$ cat src/rtl/adc_peak_meter.sv
// Peak meter for a half-rectified ADC sample stream: peak-hold with timed decay and a thermometer LED bar.
// Optional sticky clip detector enabled by defining ADC_PEAK_CLIP_EN (adds ports clip and clip_clr).
module adc_peak_meter #(
    parameter int BUS_WIDTH   = 12,
    parameter int LED_COUNT   = 8,
    parameter int HOLD_CYCLES = 25_000_000,
    parameter int DECAY_DIV   = 65536,
    parameter int DECAY_SHIFT = 4
) (
    input  logic                 clk,
    input  logic                 rst_n,
    input  logic                 sample_valid,
    input  logic [BUS_WIDTH-1:0] din,
`ifdef ADC_PEAK_CLIP_EN
    input  logic                 clip_clr,
    output logic                 clip,
`endif
    output logic [BUS_WIDTH-2:0] peak,
    output logic                 peak_upd,
    output logic [LED_COUNT-1:0] level
);

    localparam int MW   = BUS_WIDTH - 1;
    localparam int HW   = $clog2(HOLD_CYCLES + 1);
    localparam int DW   = $clog2(DECAY_DIV + 1);
    localparam int STEP = (1 << MW) / LED_COUNT;

    typedef enum logic [1:0] {
        ST_IDLE  = 2'd0,
        ST_HOLD  = 2'd1,
        ST_DECAY = 2'd2
    } state_t;

    state_t              state_q, state_d;
    logic [MW-1:0]       peak_q, peak_d;
    logic                peak_upd_q, peak_upd_d;
    logic [HW-1:0]       hold_cnt_q, hold_cnt_d;
    logic [DW-1:0]       div_cnt_q, div_cnt_d;
    logic [LED_COUNT-1:0] level_q, level_d;

    logic [MW-1:0]       mag_s;
    logic                capture_s;
    logic [MW-1:0]       decay_amt_s;
    logic [MW:0]         diff_s;
    logic [MW-1:0]       decayed_s;

    // Sample magnitude, capture qualifier and saturating decay arithmetic
    always_comb begin
        mag_s       = din[BUS_WIDTH-1] ? din[MW-1:0] : {MW{1'b0}};
        capture_s   = sample_valid && (mag_s != {MW{1'b0}}) && (mag_s >= peak_q);
        decay_amt_s = peak_q >> DECAY_SHIFT;
        if (decay_amt_s == {MW{1'b0}}) begin
            decay_amt_s = {{(MW-1){1'b0}}, 1'b1};
        end else begin
            decay_amt_s = decay_amt_s;
        end
        diff_s = {1'b0, peak_q} - {1'b0, decay_amt_s};
        if (diff_s[MW]) begin
            decayed_s = {MW{1'b0}};
        end else begin
            decayed_s = diff_s[MW-1:0];
        end
    end

    // Next-state logic: a capture overrides hold expiry and decay steps
    always_comb begin
        state_d    = state_q;
        peak_d     = peak_q;
        hold_cnt_d = hold_cnt_q;
        div_cnt_d  = div_cnt_q;
        peak_upd_d = 1'b0;
        if (capture_s) begin
            state_d    = ST_HOLD;
            peak_d     = mag_s;
            hold_cnt_d = HW'(HOLD_CYCLES - 1);
            div_cnt_d  = {DW{1'b0}};
            peak_upd_d = 1'b1;
        end else begin
            case (state_q)
                ST_IDLE: begin
                    state_d = ST_IDLE;
                end
                ST_HOLD: begin
                    if (hold_cnt_q == {HW{1'b0}}) begin
                        state_d   = ST_DECAY;
                        div_cnt_d = {DW{1'b0}};
                    end else begin
                        hold_cnt_d = hold_cnt_q - {{(HW-1){1'b0}}, 1'b1};
                    end
                end
                ST_DECAY: begin
                    if (div_cnt_q == DW'(DECAY_DIV - 1)) begin
                        div_cnt_d = {DW{1'b0}};
                        peak_d    = decayed_s;
                        if (decayed_s == {MW{1'b0}}) begin
                            state_d = ST_IDLE;
                        end else begin
                            state_d = ST_DECAY;
                        end
                    end else begin
                        div_cnt_d = div_cnt_q + {{(DW-1){1'b0}}, 1'b1};
                    end
                end
                default: begin
                    state_d    = ST_IDLE;
                    peak_d     = {MW{1'b0}};
                    hold_cnt_d = {HW{1'b0}};
                    div_cnt_d  = {DW{1'b0}};
                end
            endcase
        end
    end

    // Thermometer bar derived from the registered peak, one stage behind it
    always_comb begin
        level_d = {LED_COUNT{1'b0}};
        for (int i = 0; i < LED_COUNT; i++) begin
            level_d[i] = (32'(peak_q) > 32'(i * STEP));
        end
    end

    // Peak meter state registers
    always_ff @(posedge clk or negedge rst_n) begin
        if (!rst_n) begin
            state_q    <= ST_IDLE;
            peak_q     <= {MW{1'b0}};
            peak_upd_q <= 1'b0;
            hold_cnt_q <= {HW{1'b0}};
            div_cnt_q  <= {DW{1'b0}};
            level_q    <= {LED_COUNT{1'b0}};
        end else begin
            state_q    <= state_d;
            peak_q     <= peak_d;
            peak_upd_q <= peak_upd_d;
            hold_cnt_q <= hold_cnt_d;
            div_cnt_q  <= div_cnt_d;
            level_q    <= level_d;
        end
    end

    assign peak     = peak_q;
    assign peak_upd = peak_upd_q;
    assign level    = level_q;

`ifdef ADC_PEAK_CLIP_EN
    logic clip_q, clip_d;

    // Full-scale set has priority over a simultaneous clear
    always_comb begin
        if (sample_valid && (&din)) begin
            clip_d = 1'b1;
        end else if (clip_clr) begin
            clip_d = 1'b0;
        end else begin
            clip_d = clip_q;
        end
    end

    // Sticky clip flag register
    always_ff @(posedge clk or negedge rst_n) begin
        if (!rst_n) begin
            clip_q <= 1'b0;
        end else begin
            clip_q <= clip_d;
        end
    end

    assign clip = clip_q;
`endif

endmodule

$ cat config.mk
export PLATFORM = asap7
export DESIGN_NAME = adc_peak_meter
export DESIGN_NICKNAME = d
export VERILOG_FILES = /design/src/rtl/adc_peak_meter.sv
export SDC_FILE = /design/constraint.sdc
export NUM_CORES = 1
export LEC_CHECK = 0
export ABC_AREA = 1
export BUFFER_PORTS_ARGS = -buffer_cell BUFx2_ASAP7_75t_R
export CAP_MARGIN = 25
export CORE_ASPECT_RATIO = 1.5
export CORE_MARGIN = 1.2
export CORE_UTILIZATION = 63
export CORNER = BC
export CTS_BUF_LIST = BUFx8_ASAP7_75t_R
export DETAILED_ROUTE_END_ITERATION = 8
export GPL_ROUTABILITY_DRIVEN = 0
export PLACE_DENSITY = 0.84
export SETUP_SLACK_MARGIN = 5.0
export SLEW_MARGIN = 15
export SYNTH_ARGS = -nofsm -noshare
export SYNTH_HDL_FRONTEND = slang
export SYNTH_SLANG_ARGS = --single-unit
$ cat constraint.sdc
# times in ps, capacitances in fF
create_clock -name clk -period 325 [get_ports clk]
set_input_delay 81.25 -clock clk [delete_from_list [all_inputs] [get_ports clk]]
set_output_delay 81.25 -clock clk [all_outputs]
set_load 3 [all_outputs]
Word level (Yosys, flattened, before mapping)
Cells that the tools add are included.
{"block": "op_classes", "order_cmp": 9, "mux": 19, "n_eq_ne": 9, "reduce_logical": 13, "add_sub_neg": 3}
{"operator": "17-bit two-way mux", "count": 3}
{"operator": "17-bit case mux with 3 select lines", "count": 1}
{"operator": "25-bit two-way mux", "count": 2}
{"operator": "25-bit case mux with 2 select lines", "count": 1}
{"operator": "11-bit greater-than comparator, second input constant", "count": 4}
{"operator": "11-bit two-way mux", "count": 4}
{"operator": "25-bit zero test", "count": 1}
{"operator": "25-bit by 1-bit subtractor with 25-bit output, second input constant", "count": 1}
{"operator": "11-bit by 10-bit greater-than comparator with 1-bit output, second input constant", "count": 2}
{"operator": "11-bit zero test", "count": 2}
{"operator": "11-bit case mux with 2 select lines", "count": 1}
{"operator": "17-bit by 1-bit adder with 17-bit output, second input constant", "count": 1}
{"operator": "17-bit by 16-bit equality test with 1-bit output, second input constant", "count": 1}
{"operator": "11-bit by 7-bit subtractor with 12-bit output", "count": 1}
{"operator": "11-bit greater-or-equal comparator", "count": 1}
{"operator": "11-bit by 1-bit greater-than comparator with 1-bit output, second input constant", "count": 1}
{"operator": "11-bit by 9-bit greater-than comparator with 1-bit output, second input constant", "count": 1}
{"operator": "11-bit nonzero test", "count": 1}
{"operator": "3-bit != test, second input constant", "count": 3}
{"operator": "2-bit two-way mux", "count": 4}
{"operator": "2-bit AND reduction", "count": 4}
{"operator": "7-bit two-way mux", "count": 1}
{"operator": "2-bit by 1-bit != test with 1-bit output, second input constant", "count": 2}
{"operator": "2-bit case mux with 2 select lines", "count": 1}
{"operator": "other kinds (7)", "count": 9}
{"block": "totals", "input_bits": 15, "output_inout_bits": 20, "register_bits": 64, "word_cells": 59}

Logic depth before layout (Yosys ltp)
Gate-level depths: netlist of run 1.
{"block": "logic_depth", "word_depth": 9, "depth_mapped": 18, "depth_no_buf": 16}

Worst setup path before layout of run 1
No wires, ideal clock.
{"block": "synth_path", "kind": "input to register", "start": "in din[11]", "end": "reg peak_q[8], in the netlist peak[8]", "setup_ps": 14.9, "path_slack_ps": 18.0, "arrival_ps": 292.1, "t_required_ps": 310.1, "stages": 13, "cell_sequence": "BUFx3 AND2x2 XOR2x2 AND3x1 NAND3x1 AO21x1 BUFx3 INVx2 BUFx4f NAND2x1 OAI21x1 NOR3x2 NOR2x2"}
{"block": "synth_via", "elab_chain_len": 6, "elab_cells_between_ends": 9, "classes_between": "order compare: 1; eq/ne: 2; mux: 2; reduce/logical: 4"}
{"item": "start, declared", "line_no": "13", "text": "input logic [BUS_WIDTH-1:0] din,"}
{"item": "11-bit two-way mux *", "line_no": "49", "text": "mag_s = din[BUS_WIDTH-1] ? din[MW-1:0] : {MW{1'b0}};"}
{"item": "parallel branches: the longest is 2 deep, another holds 11-bit greater-or-equal comparator"}
{"item": "1-bit logical AND *", "line_no": "50", "text": "capture_s = sample_valid && (mag_s != {MW{1'b0}}) && (mag_s >= peak_q);"}
{"item": "via capture_s", "line_no": "42", "text": "logic capture_s;"}
{"item": "3-bit != test (no source line) or 2-bit by 1-bit != test with 1-bit output (tied branches)"}
{"item": "2-bit AND reduction (no source line)"}
{"item": "end signal, assigned", "line_no": "126", "text": "peak_q <= {MW{1'b0}};"}
{"item": "end signal, assigned", "line_no": "133", "text": "peak_q <= peak_d;"}
{"item": "end, declared", "line_no": "35", "text": "logic [MW-1:0] peak_q, peak_d;"}
Mark *: on every way through the listed nets, which the timed path passes.
A chain may end at the register's enable or synchronous reset.

Worst setup path after layout of run 1
{"block": "layout_path", "start": "reg hold_cnt_q[0]", "end": "reg hold_cnt_q[20]"}
{"block": "layout_via", "elab_chain_len": 4, "elab_cells_between_ends": 7, "classes_between": "add/sub: 1; eq/ne: 1; mux: 3; reduce/logical: 2"}
{"item": "start, declared", "line_no": "37", "text": "logic [HW-1:0] hold_cnt_q, hold_cnt_d;"}
{"item": "start signal, assigned", "line_no": "128", "text": "hold_cnt_q <= {HW{1'b0}};"}
{"item": "start signal, assigned", "line_no": "135", "text": "hold_cnt_q <= hold_cnt_d;"}
{"item": "25-bit by 1-bit subtractor with 25-bit output", "line_no": "88", "text": "hold_cnt_d = hold_cnt_q - {{(HW-1){1'b0}}, 1'b1};"}
{"item": "25-bit two-way mux", "line_no": "84", "text": "if (hold_cnt_q == {HW{1'b0}}) begin"}
{"item": "25-bit case mux with 2 select lines", "line_no": "79", "text": "case (state_q)"}
{"item": "25-bit two-way mux", "line_no": "72", "text": "if (capture_s) begin"}
Several ways; a longest one is shown, not always the timed one. The select of a mux whose other input is x is not followed.

==> results of run 1 <==
power by group:
group | internal, mW | switching, mW | total (mW)
sequential | 0.378 | 0.123 | 0.501
combinational | 0.818 | 1.19 | 2.01
clock | 0.157 | 0.113 | 0.270
total | 1.35 | 1.43 | 2.78
layout make-up:
| cell class | count | area, sq um | share of cell area, % |
|---|---|---|---|
| inverters | 77 | 3.75 | 4.19 |
| well taps | 98 | 2.86 | 3.20 |
| clock inverters | 5 | 0.277 | 0.310 |
| clock buffers | 11 | 1.92 | 2.15 |
| flip-flops and latches | 64 | 24.3 | 27.2 |
| repair buffers | 79 | 6.77 | 7.57 |
| multi-input cells | 391 | 46.7 | 52.3 |
| tie cells | 64 | 2.80 | 3.13 |
what timing repair did:
action / CTS / global route
setup endpoints to repair: 0 / 20
endpoints found under the hold margin: 0 / 0
setup buffers: 0 / 8
resized for setup: 0 / 0
metrics by stage:
step / instance area, sq um / std cells / setup TNS, ps
floorplan: 80.5 / 622 / 0
global placement: 86.4 / 765 / 0
detailed placement: 86.4 / 765 / -63.6
CTS: 88.6 / 781 / 0
global route: 89.3 / 789 / 0
finish: 89.3 / 789 / 0
layer usage:
layer	routed length, microns	part of all wire (%)	up-vias	global-route usage [%]
M1	-	-	1976	-
M2	442	31	2809	18.1
M3	816	57	223	22.6
M4	93	6.5	52	2.10
M5	72	5.0	2	4.23
M6	1	0.070	0	0
M7	0	0	-	0
placed cells by master, fill, tap and decap left out, types with 16 or more instances in the layout:
cell type,count
AOI21x1,22
AO21x1,29
NAND2x1,59
NOR2x2,20
OAI21x1,66
NOR2x1,34
BUFx2,34
BUFx3,39
INVx1,66
XOR2x2,37
AND2x2,25
OA21x2,16
TIEHIx1,64
DFFASRHQNx1,64
flip-flops by register name, summed over array words and instances, names as in the netlist:
name        cells
div_cnt_q      17
hold_cnt_q     25
level           8
peak           11
peak_upd        1
state_q         2
worst paths after layout:
check                                             endpoint  cells after the start  slack (ps)                      start
worst max-delay path            hold_cnt_q[20]$_DFFE_PN0P_                     13          18  hold_cnt_q[0]$_DFFE_PN0P_
worst min register to register    div_cnt_q[6]$_DFFE_PN0P_                      1          39   div_cnt_q[6]$_DFFE_PN0P_
min in group asynchronous         div_cnt_q[7]$_DFFE_PN0P_                      1          58                      rst_n
worst min-delay path              div_cnt_q[6]$_DFFE_PN0P_                      1          39   div_cnt_q[6]$_DFFE_PN0P_
max in group asynchronous       hold_cnt_q[22]$_DFFE_PN0P_                      2         200                      rst_n
worst max register to register  hold_cnt_q[20]$_DFFE_PN0P_                     13          18  hold_cnt_q[0]$_DFFE_PN0P_
cells by family (layout without fill, tap and decap cells):
group,count (synthesis),count (layout)
AND/OR/NAND/NOR,195,195
AO/OA/AOI/OAI,150,150
adder cells (fa/ha/maj),7,7
buffers and inverters,103,172
other,1,64
XOR/XNOR,39,39
flip-flops,64,64
==> impl_metrics.env, run 1 <==
export IMPL_layout_setup_ws_ps=18.2
export IMPL_syn_inst=559
export IMPL_yosys_area_share_simple_pct=29.0
export IMPL_status="complete, no violations"
export IMPL_yosysWarnings=1
export IMPL_grt_pass1_vias=5061
export IMPL_cts_made_buffers=9
export IMPL_hpwl_mm=1.16
export IMPL_hold_violations=0
export IMPL_cp_end_kind="register"
export IMPL_startpoint_type="register"
export IMPL_pwr_density_cell_nw_per_um2=31100
export IMPL_die_area_sq_um=184
export IMPL_max_stage_delay_ps=56
export IMPL_num_nets_final=702
export IMPL_grt_remaining_overflow=0
export IMPL_root_buffer="BUFx8"
export IMPL_synth_comb_area_leader="simple AND/OR/NAND/NOR gates"
export IMPL_grt_use_total_pct=9.78
export IMPL_initial_core_util_pct=65.2
export IMPL_clock_sinks=64
export IMPL_cts_buffer_depth=2
export IMPL_core_sq_um=119
export IMPL_antennaDiodeCount=0
export IMPL_ys_types=39
export IMPL_clk_pin_slew_ps=11
export IMPL_htreeDepth=3
export IMPL_synth_most_common_cell="OAI21x1"
export IMPL_crit_type="reg2reg"
export IMPL_rsz0062_at_grt="false"
export IMPL_slew_headroom_pct=67.4
export IMPL_grt_pass1_wl_mm=2.36
export IMPL_synthXorXnorAreaFrac_pct=8.05
export IMPL_synth_fa_ha_area_share_pct=1.28
export IMPL_place_ws_ps=-3.95
export IMPL_crit_chain="NAND2x2, NOR2x2, NAND2x2, NOR2x2, NAND3x2, NOR3x2, NAND3x2, NOR2x2, NAND3x2, NOR3x2, AOI21x1, INVx8, OAI21x1"
export IMPL_clk_latency_ps=41
export IMPL_holdWs_ps=38.7
export IMPL_cap_violations=0
export IMPL_syn_area_sq_um=77.7
export IMPL_hold_path_class="reg2reg"
export IMPL_synth_top_cell_area_share_pct=31.2
export IMPL_ctsHoldBuffers=0
export IMPL_drtPass1Iterations=4
export IMPL_ys_ff_latch=64
export IMPL_crit_slowest_cell="DFFASRHQNx1"
export IMPL_synth_compound_area_share_pct=21.7
export IMPL_cp_required_ps=351
export IMPL_fin_crit_sh_pct=94.4
export IMPL_cpLargestDelayFamily="simple AND/OR/NAND/NOR gates"
export IMPL_async_flop_share_pct=100
export IMPL_critical_path_buf_inv_count=1
export IMPL_die_h_microns=16.0
export IMPL_synthTopCellsByArea="DFFASRHQNx1, OAI21x1, XOR2x2"
export IMPL_p_leak_nw=49.9
export IMPL_vias_per_cell=6.42
export IMPL_rows=49
export IMPL_drive_gt1_share_pct=34.2
export IMPL_area_delta_synth_final_pct=14.9
export IMPL_vias=5062
export IMPL_setup_violations_final=0
export IMPL_dieWidth_microns=11.5
export IMPL_skew_ps=3.14
export IMPL_synth_ff_type="DFFASRHQNx1"
export IMPL_ant_nets=0
export IMPL_max_freq_mhz=3260
export IMPL_yosysTopAreaCell="DFFASRHQNx1"
export IMPL_io_pins=35
export IMPL_grt_max_degree=34
export IMPL_drv_slew=0
export IMPL_wl_per_cell_microns=1.81
export IMPL_final_core_util_pct=74.9
export IMPL_syn_area_per_cell_sq_um=0.139
export IMPL_synth_yosys_seq_area_share_pct=31.2
export IMPL_drc=0
export IMPL_period_needed_ps=307
export IMPL_cts_tree="built"
export IMPL_n_fill_cell=613
export IMPL_drtIter0Drc=93
export IMPL_synth_common_cells="OAI21x1, DFFASRHQNx1, INVx1, NAND2x1, XOR2x2"
export IMPL_cp_arrival_ps=332
export IMPL_fin_total_pwr_mw=2.78
export IMPL_port_buffers=34
export IMPL_crit_fanout=16
export IMPL_ir_worst_vdd_v=0.00814
export IMPL_max_slew_worst_pin_slew_ps=104
export IMPL_routed_wl_mm=1.43
No activity file was read; power rests on OpenSTA's default activity.
==> run 2: changes to the inputs <==
Settings changed: CORE_UTILIZATION 63 to 60, MAX_ROUTING_LAYER set to M5, PLACE_DENSITY 0.84 to 0.81.
==> run 2 against run 1 <==
  * Combinational power hardly changed
  * Final cell count is 0.38% lower
  * Die area is 4.1% higher
  * Sequential share of layout area hardly changed
==> impl_metrics.env, run 2 (synthesis gave the netlist of run 1 again) <==
export IMPL_pwr_density_cell_nw_per_um2=31400
export IMPL_core_sq_um=127
export IMPL_p_leak_nw=50.1
export IMPL_routed_wl_mm=1.40
export IMPL_max_stage_delay_ps=63
export IMPL_clk_pin_slew_ps=13
export IMPL_drive_gt1_share_pct=33.8
export IMPL_period_needed_ps=305
export IMPL_grt_use_total_pct=12.4
export IMPL_cp_end_kind="register"
export IMPL_ir_worst_vdd_v=0.00845
export IMPL_cts_tree="built"
export IMPL_dieWidth_microns=11.7
export IMPL_die_h_microns=16.3
export IMPL_drv_slew=0
export IMPL_final_common_cell="OAI21x1"
export IMPL_ctsHoldBuffers=0
export IMPL_die_area_sq_um=191
export IMPL_area_delta_synth_final_pct=15.0
export IMPL_drtIter0Drc=112
export IMPL_ant_nets=0
export IMPL_setup_violations_final=0
export IMPL_crit_start="peak[10]$_DFFE_PN0P_"
export IMPL_n_fill_cell=663
export IMPL_htreeDepth=3
export IMPL_rsz0062_at_grt="false"
export IMPL_grt_pass1_vias=5080
export IMPL_cpMostUsedCell="AOI21x1"
export IMPL_cp_depth=11
export IMPL_initial_core_util_pct=61.1
export IMPL_reg2reg_to="hold_cnt_q[19]$_DFFE_PN0P_"
export IMPL_rows=51
export IMPL_crit_slowest_cell="DFFASRHQNx1"
export IMPL_cp_required_ps=351
export IMPL_grt_pass1_wl_mm=2.37
export IMPL_vias_per_cell=6.50
export IMPL_crit_fanout=20
export IMPL_vias=5107
export IMPL_io_pins=35
export IMPL_fin_crit_sh_pct=93.7
export IMPL_clk_latency_ps=42
export IMPL_largest_register_ffs=25
export IMPL_skew_ps=4.03
export IMPL_antennaDiodeCount=0
export IMPL_cap_violations=0
export IMPL_max_slew_worst_pin_slew_ps=96.4
export IMPL_slew_headroom_pct=69.9
export IMPL_regArea_sq_um=24.3
export IMPL_holdWs_ps=38.7
export IMPL_layout_setup_ws_ps=20.3
export IMPL_multi_input_area_sq_um=46.7
export IMPL_num_nets_final=695
export IMPL_port_buffers=34
export IMPL_setup_tns_ps=0
export IMPL_hold_path_class="reg2reg"
export IMPL_layout_common_cells="OAI21x1, INVx1, DFFASRHQNx1, TIEHIx1, NAND2x1"
export IMPL_root_buffer="BUFx8"
export IMPL_drc=0
export IMPL_hpwl_mm=1.10
export IMPL_startpoint_type="register"
export IMPL_hold_violations=0
export IMPL_fin_area_sq_um=89.4
export IMPL_cpLargestDelayFamily="compound AO/OA/AOI/OAI gates"
export IMPL_clock_sinks=64
export IMPL_crit_chain="INVx2, XOR2x2, NOR2x1, AND3x1, AOI21x1, AO21x1, BUFx6f, AND2x2, AOI21x1, INVx8, OAI21x1"
export IMPL_drtPass1Iterations=2
export IMPL_r2r_start="peak[10]$_DFFE_PN0P_"
export IMPL_cts_made_buffers=9
export IMPL_grt_max_degree=37
export IMPL_place_ws_ps=-8.57
export IMPL_crit_type="reg2reg"
export IMPL_critical_path_buf_inv_count=3
export IMPL_crit_end="hold_cnt_q[19]$_DFFE_PN0P_"
export IMPL_largest_register="hold_cnt_q"
export IMPL_max_freq_mhz=3280
export IMPL_cts_buffer_depth=2
export IMPL_cp_arrival_ps=330
export IMPL_placed_cell_area_sq_um=86.7
export IMPL_rr_worst_depth=11
export IMPL_status="complete, no violations"
export IMPL_grt_remaining_overflow=0
export IMPL_ff2ff_setup_slack_ps=20
export IMPL_wl_per_cell_microns=1.78
==> run 2: cell types whose count changed in the layout (fill, tap and decap cells not counted), sizes merged <==
cell,change
INV,-2
BUF,-5
==> run 2: power by group <==
| part | leakage (nW) | internal (mW) | switching, mW |
|---|---|---|---|
| Combinational | 41.1 | 0.819 | 1.18 |
| Clock | 2.08 | 0.183 | 0.116 |
| Sequential | 6.96 | 0.378 | 0.127 |
| Total | 50.1 | 1.38 | 1.42 |
==> run 2: final cells by class <==
class	count	area share [%]
tie cells	64	3.13
multi-input cells	391	52.3
flip-flops and latches	64	27.1
inverters	77	4.21
well taps	102	3.33
clock buffers	13	2.54
clock inverters	3	0.196
repair buffers	72	7.21
==> run 2: repair_timing <==
action / CTS / global route
setup endpoints to repair: 0 / 21
gates resized for setup: 0 / 1
setup buffers: 0 / 3
==> run 2: worst min-delay path by stage <==
stage,cells past startpoint,to,startpoint,slack (ps)
2_1_floorplan,1,div_cnt_q[11]$_DFFE_PN0P_,div_cnt_q[11]$_DFFE_PN0P_,37
3_3_place_gp,1,div_cnt_q[12]$_DFFE_PN0P_,div_cnt_q[12]$_DFFE_PN0P_,38
3_5_place_dp,1,div_cnt_q[7]$_DFFE_PN0P_,div_cnt_q[7]$_DFFE_PN0P_,38
4_1_cts,1,div_cnt_q[7]$_DFFE_PN0P_,div_cnt_q[7]$_DFFE_PN0P_,39
5_1_grt,1,div_cnt_q[7]$_DFFE_PN0P_,div_cnt_q[7]$_DFFE_PN0P_,39
6_report,1,div_cnt_q[11]$_DFFE_PN0P_,div_cnt_q[11]$_DFFE_PN0P_,39
==> run 2: metal layers <==
| layer | global-route usage (%) | vias up | wire [microns] |
|---|---|---|---|
| M4 | 1.85 | 21 | 92 |
| M7 | - | - | 0 |
| M1 | - | 1962 | - |
| M3 | 23.3 | 260 | 834 |
| M6 | - | 0 | 0 |
| M2 | 18.2 | 2864 | 449 |
| M5 | 2.03 | 0 | 25 |
==> run 2: worst register-to-register path, stage delays in order, from the launching register on <==
cell and delay (ps):
DFFASRHQNx1 63, INVx2 25, XOR2x2 25, NOR2x1 10
AND3x1 25, AOI21x1 10, AO21x1 23, BUFx6f 24
AND2x2 24, AOI21x1 24, INVx8 18, OAI21x1 17
==> run 2: per-stage QoR <==
step | utilization, % | power (mW) | std cells
finish | 70.3 | 2.80 | 786
global route | 70.3 | 2.90 | 786
CTS | 70.1 | 2.80 | 783
detailed placement | 68.2 | 2.50 | 767
global placement | 68.2 | 2.48 | 767
floorplan | - | 2.28 | 622
==> run 3: changes to the inputs <==
Settings changed: BUFFER_PORTS_ARGS -buffer_cell BUFx2_ASAP7_75t_R to unset, DONT_BUFFER_PORTS set to 1, MAX_ROUTING_LAYER M5 to unset, PLACE_DENSITY 0.81 to 0.78.
==> run 3 against run 2 <==
  * Final cell count decreased by 6.2%
  * Total power decreased by 5.5%
  * Non-clock buffer count decreased by 48
  * Routed wire length decreased by 2.0%
  * Global-route usage decreased by 3.1 points
  * Core utilization decreased by 3.7 points
  * Die area unchanged
  * Critical path depth unchanged
  * Design area decreased by 5.2%
  * Via count decreased by 3.9%
  * Combinational power decreased by 6%
==> impl_metrics.env, run 3 (synthesis gave the netlist of run 1 again) <==
export IMPL_r2r_start="peak[10]$_DFFE_PN0P_"
export IMPL_fin_total_pwr_mw=2.65
export IMPL_layout_setup_ws_ps=11.0
export IMPL_crit_slowest_cell="DFFASRHQNx1"
export IMPL_ant_nets=0
export IMPL_cts_buffer_depth=2
export IMPL_drc=0
export IMPL_wl_per_cell_microns=1.86
export IMPL_slew_headroom_pct=72.2
export IMPL_grt_use_total_pct=9.25
export IMPL_p_leak_nw=45.5
export IMPL_pwr_density_cell_nw_per_um2=31300
export IMPL_status="complete, no violations"
export IMPL_rr_worst_depth=11
export IMPL_drtIter0Drc=100
export IMPL_htreeDepth=3
export IMPL_die_h_microns=16.3
export IMPL_io_pins=35
export IMPL_cpMostUsedCell="BUFx3"
export IMPL_die_area_sq_um=191
export IMPL_routed_wl_mm=1.37
export IMPL_largest_register_ffs=25
export IMPL_setup_violations_final=0
export IMPL_dieWidth_microns=11.7
export IMPL_rsz0062_at_grt="false"
export IMPL_clk_pin_slew_ps=11
export IMPL_max_freq_mhz=3180
export IMPL_final_common_cell="OAI21x1"
export IMPL_setup_tns_ps=0
export IMPL_vias=4906
export IMPL_period_needed_ps=314
export IMPL_crit_type="reg2reg"
export IMPL_reg2reg_to="hold_cnt_q[8]$_DFFE_PN0P_"
export IMPL_cap_violations=0
export IMPL_clk_latency_ps=40
export IMPL_ctsHoldBuffers=0
export IMPL_vias_per_cell=6.66
export IMPL_rows=51
export IMPL_max_stage_delay_ps=64
export IMPL_clock_sinks=64
export IMPL_root_buffer="BUFx8"
export IMPL_startpoint_type="register"
export IMPL_hpwl_mm=1.10
export IMPL_initial_core_util_pct=61.1
export IMPL_top_layer="M5"
export IMPL_layout_common_cells="OAI21x1, INVx1, DFFASRHQNx1, TIEHIx1, NAND2x1"
export IMPL_place_ws_ps=13.6
export IMPL_cts_tree="built"
export IMPL_cp_end_kind="register"
export IMPL_drtPass1Iterations=3
export IMPL_ff2ff_setup_slack_ps=11
export IMPL_core_sq_um=127
export IMPL_routed_wl_m3_microns=812
export IMPL_wl_m4_microns=87
export IMPL_cp_depth=11
export IMPL_cpLargestDelayFamily="buffers and inverters"
export IMPL_num_nets_final=647
export IMPL_port_buffers=0
export IMPL_holdWs_ps=24.4
export IMPL_antennaDiodeCount=0
export IMPL_ir_worst_vdd_v=0.00877
export IMPL_cp_arrival_ps=339
export IMPL_cts_made_buffers=9
export IMPL_area_delta_synth_final_pct=9.02
export IMPL_hold_path_class="in2async"
export IMPL_wl_m2_microns=435
export IMPL_ctsResizeCount=0
export IMPL_drive_gt1_share_pct=28.5
export IMPL_grt_pass1_wl_mm=2.28
export IMPL_critical_path_buf_inv_count=3
export IMPL_largest_register="hold_cnt_q"
export IMPL_grt_pass1_vias=4809
export IMPL_skew_ps=2.76
export IMPL_cp_required_ps=350
export IMPL_fin_crit_sh_pct=96.6
export IMPL_n_fill_cell=673
export IMPL_grt_remaining_overflow=0
export IMPL_crit_chain="INVx2, XOR2x2, NOR2x1, AND3x1, NAND3x1, AO21x1, BUFx3, AND2x2, AOI21x1, BUFx3, OAI22x1"
export IMPL_hold_violations=0
export IMPL_crit_fanout=14
export IMPL_max_slew_worst_pin_slew_ps=88.8
export IMPL_drv_slew=0
export IMPL_grt_max_degree=65
export IMPL_final_core_util_pct=66.7
[run 3: cell types whose count changed in the layout (fill, tap and decap cells not counted)]
cell / delta
BUFx8: -3
BUFx6f: -9
INVx2: +1
BUFx3: -5
BUFx2: -34
INVx1: +1
[run 3: metal layers]
layer | track usage, % | vias up
M4 | 2.22 | 30
M2 | 17.0 | 2808
M7 | 0 | -
M3 | 22.6 | 201
M5 | 2.37 | 0
M1 | - | 1867
M6 | 0 | 0
[run 3: layout make-up]
cell class                      count  area (sq um)  area share (%)
Multi-Input combinational cell    391          46.7            55.1
Sequential cell                    64          24.3            28.6
Inverter                           77          3.75            4.42
Tap cell                          102          2.97            3.51
Tie cell                           64          2.80            3.30
Timing Repair Buffer               24          2.22            2.61
Clock buffer                       10          1.75            2.06
Clock inverter                      5         0.292           0.344
[run 3: repair_timing]
| item | CTS | global route |
|---|---|---|
| setup buffers | 0 | 2 |
| endpoints found under the setup margin | 0 | 12 |
| hold endpoints to repair | 0 | 0 |
[run 3: power by group]
group	internal [mW]	switching [mW]	total, mW
Clock	0.144	0.111	0.254
Sequential	0.378	0.123	0.501
Combinational	0.744	1.15	1.89
[run 3: worst register-to-register path: stages (launching register included)]
cell and delay (ps):
DFFASRHQNx1 64, INVx2 30, XOR2x2 33, NOR2x1 10
AND3x1 17, NAND3x1 15, AO21x1 22, BUFx3 26
AND2x2 23, AOI21x1 17, BUFx3 29, OAI22x1 14
[run 3: worst max-delay path by stage]
stage	slack, ps	endpoint	start
floorplan	18	peak[8]$_DFFE_PN0P_	din[11]
global placement	18	hold_cnt_q[10]$_DFFE_PN0P_	din[11]
detailed placement	14	hold_cnt_q[8]$_DFFE_PN0P_	din[11]
CTS	15	peak[6]$_DFFE_PN0P_	div_cnt_q[1]$_DFFE_PN0P_
global route	5	hold_cnt_q[23]$_DFFE_PN0P_	peak[10]$_DFFE_PN0P_
finish	11	hold_cnt_q[8]$_DFFE_PN0P_	peak[10]$_DFFE_PN0P_
[run 3: metrics by stage]
stage          cells  instance area, sq um
3_3_place_gp     720                  82.5
5_1_grt          737                  84.8
3_5_place_dp     720                  82.5
4_1_cts          735                  84.6
2_1_floorplan    622                  80.5
6_report         737                  84.8
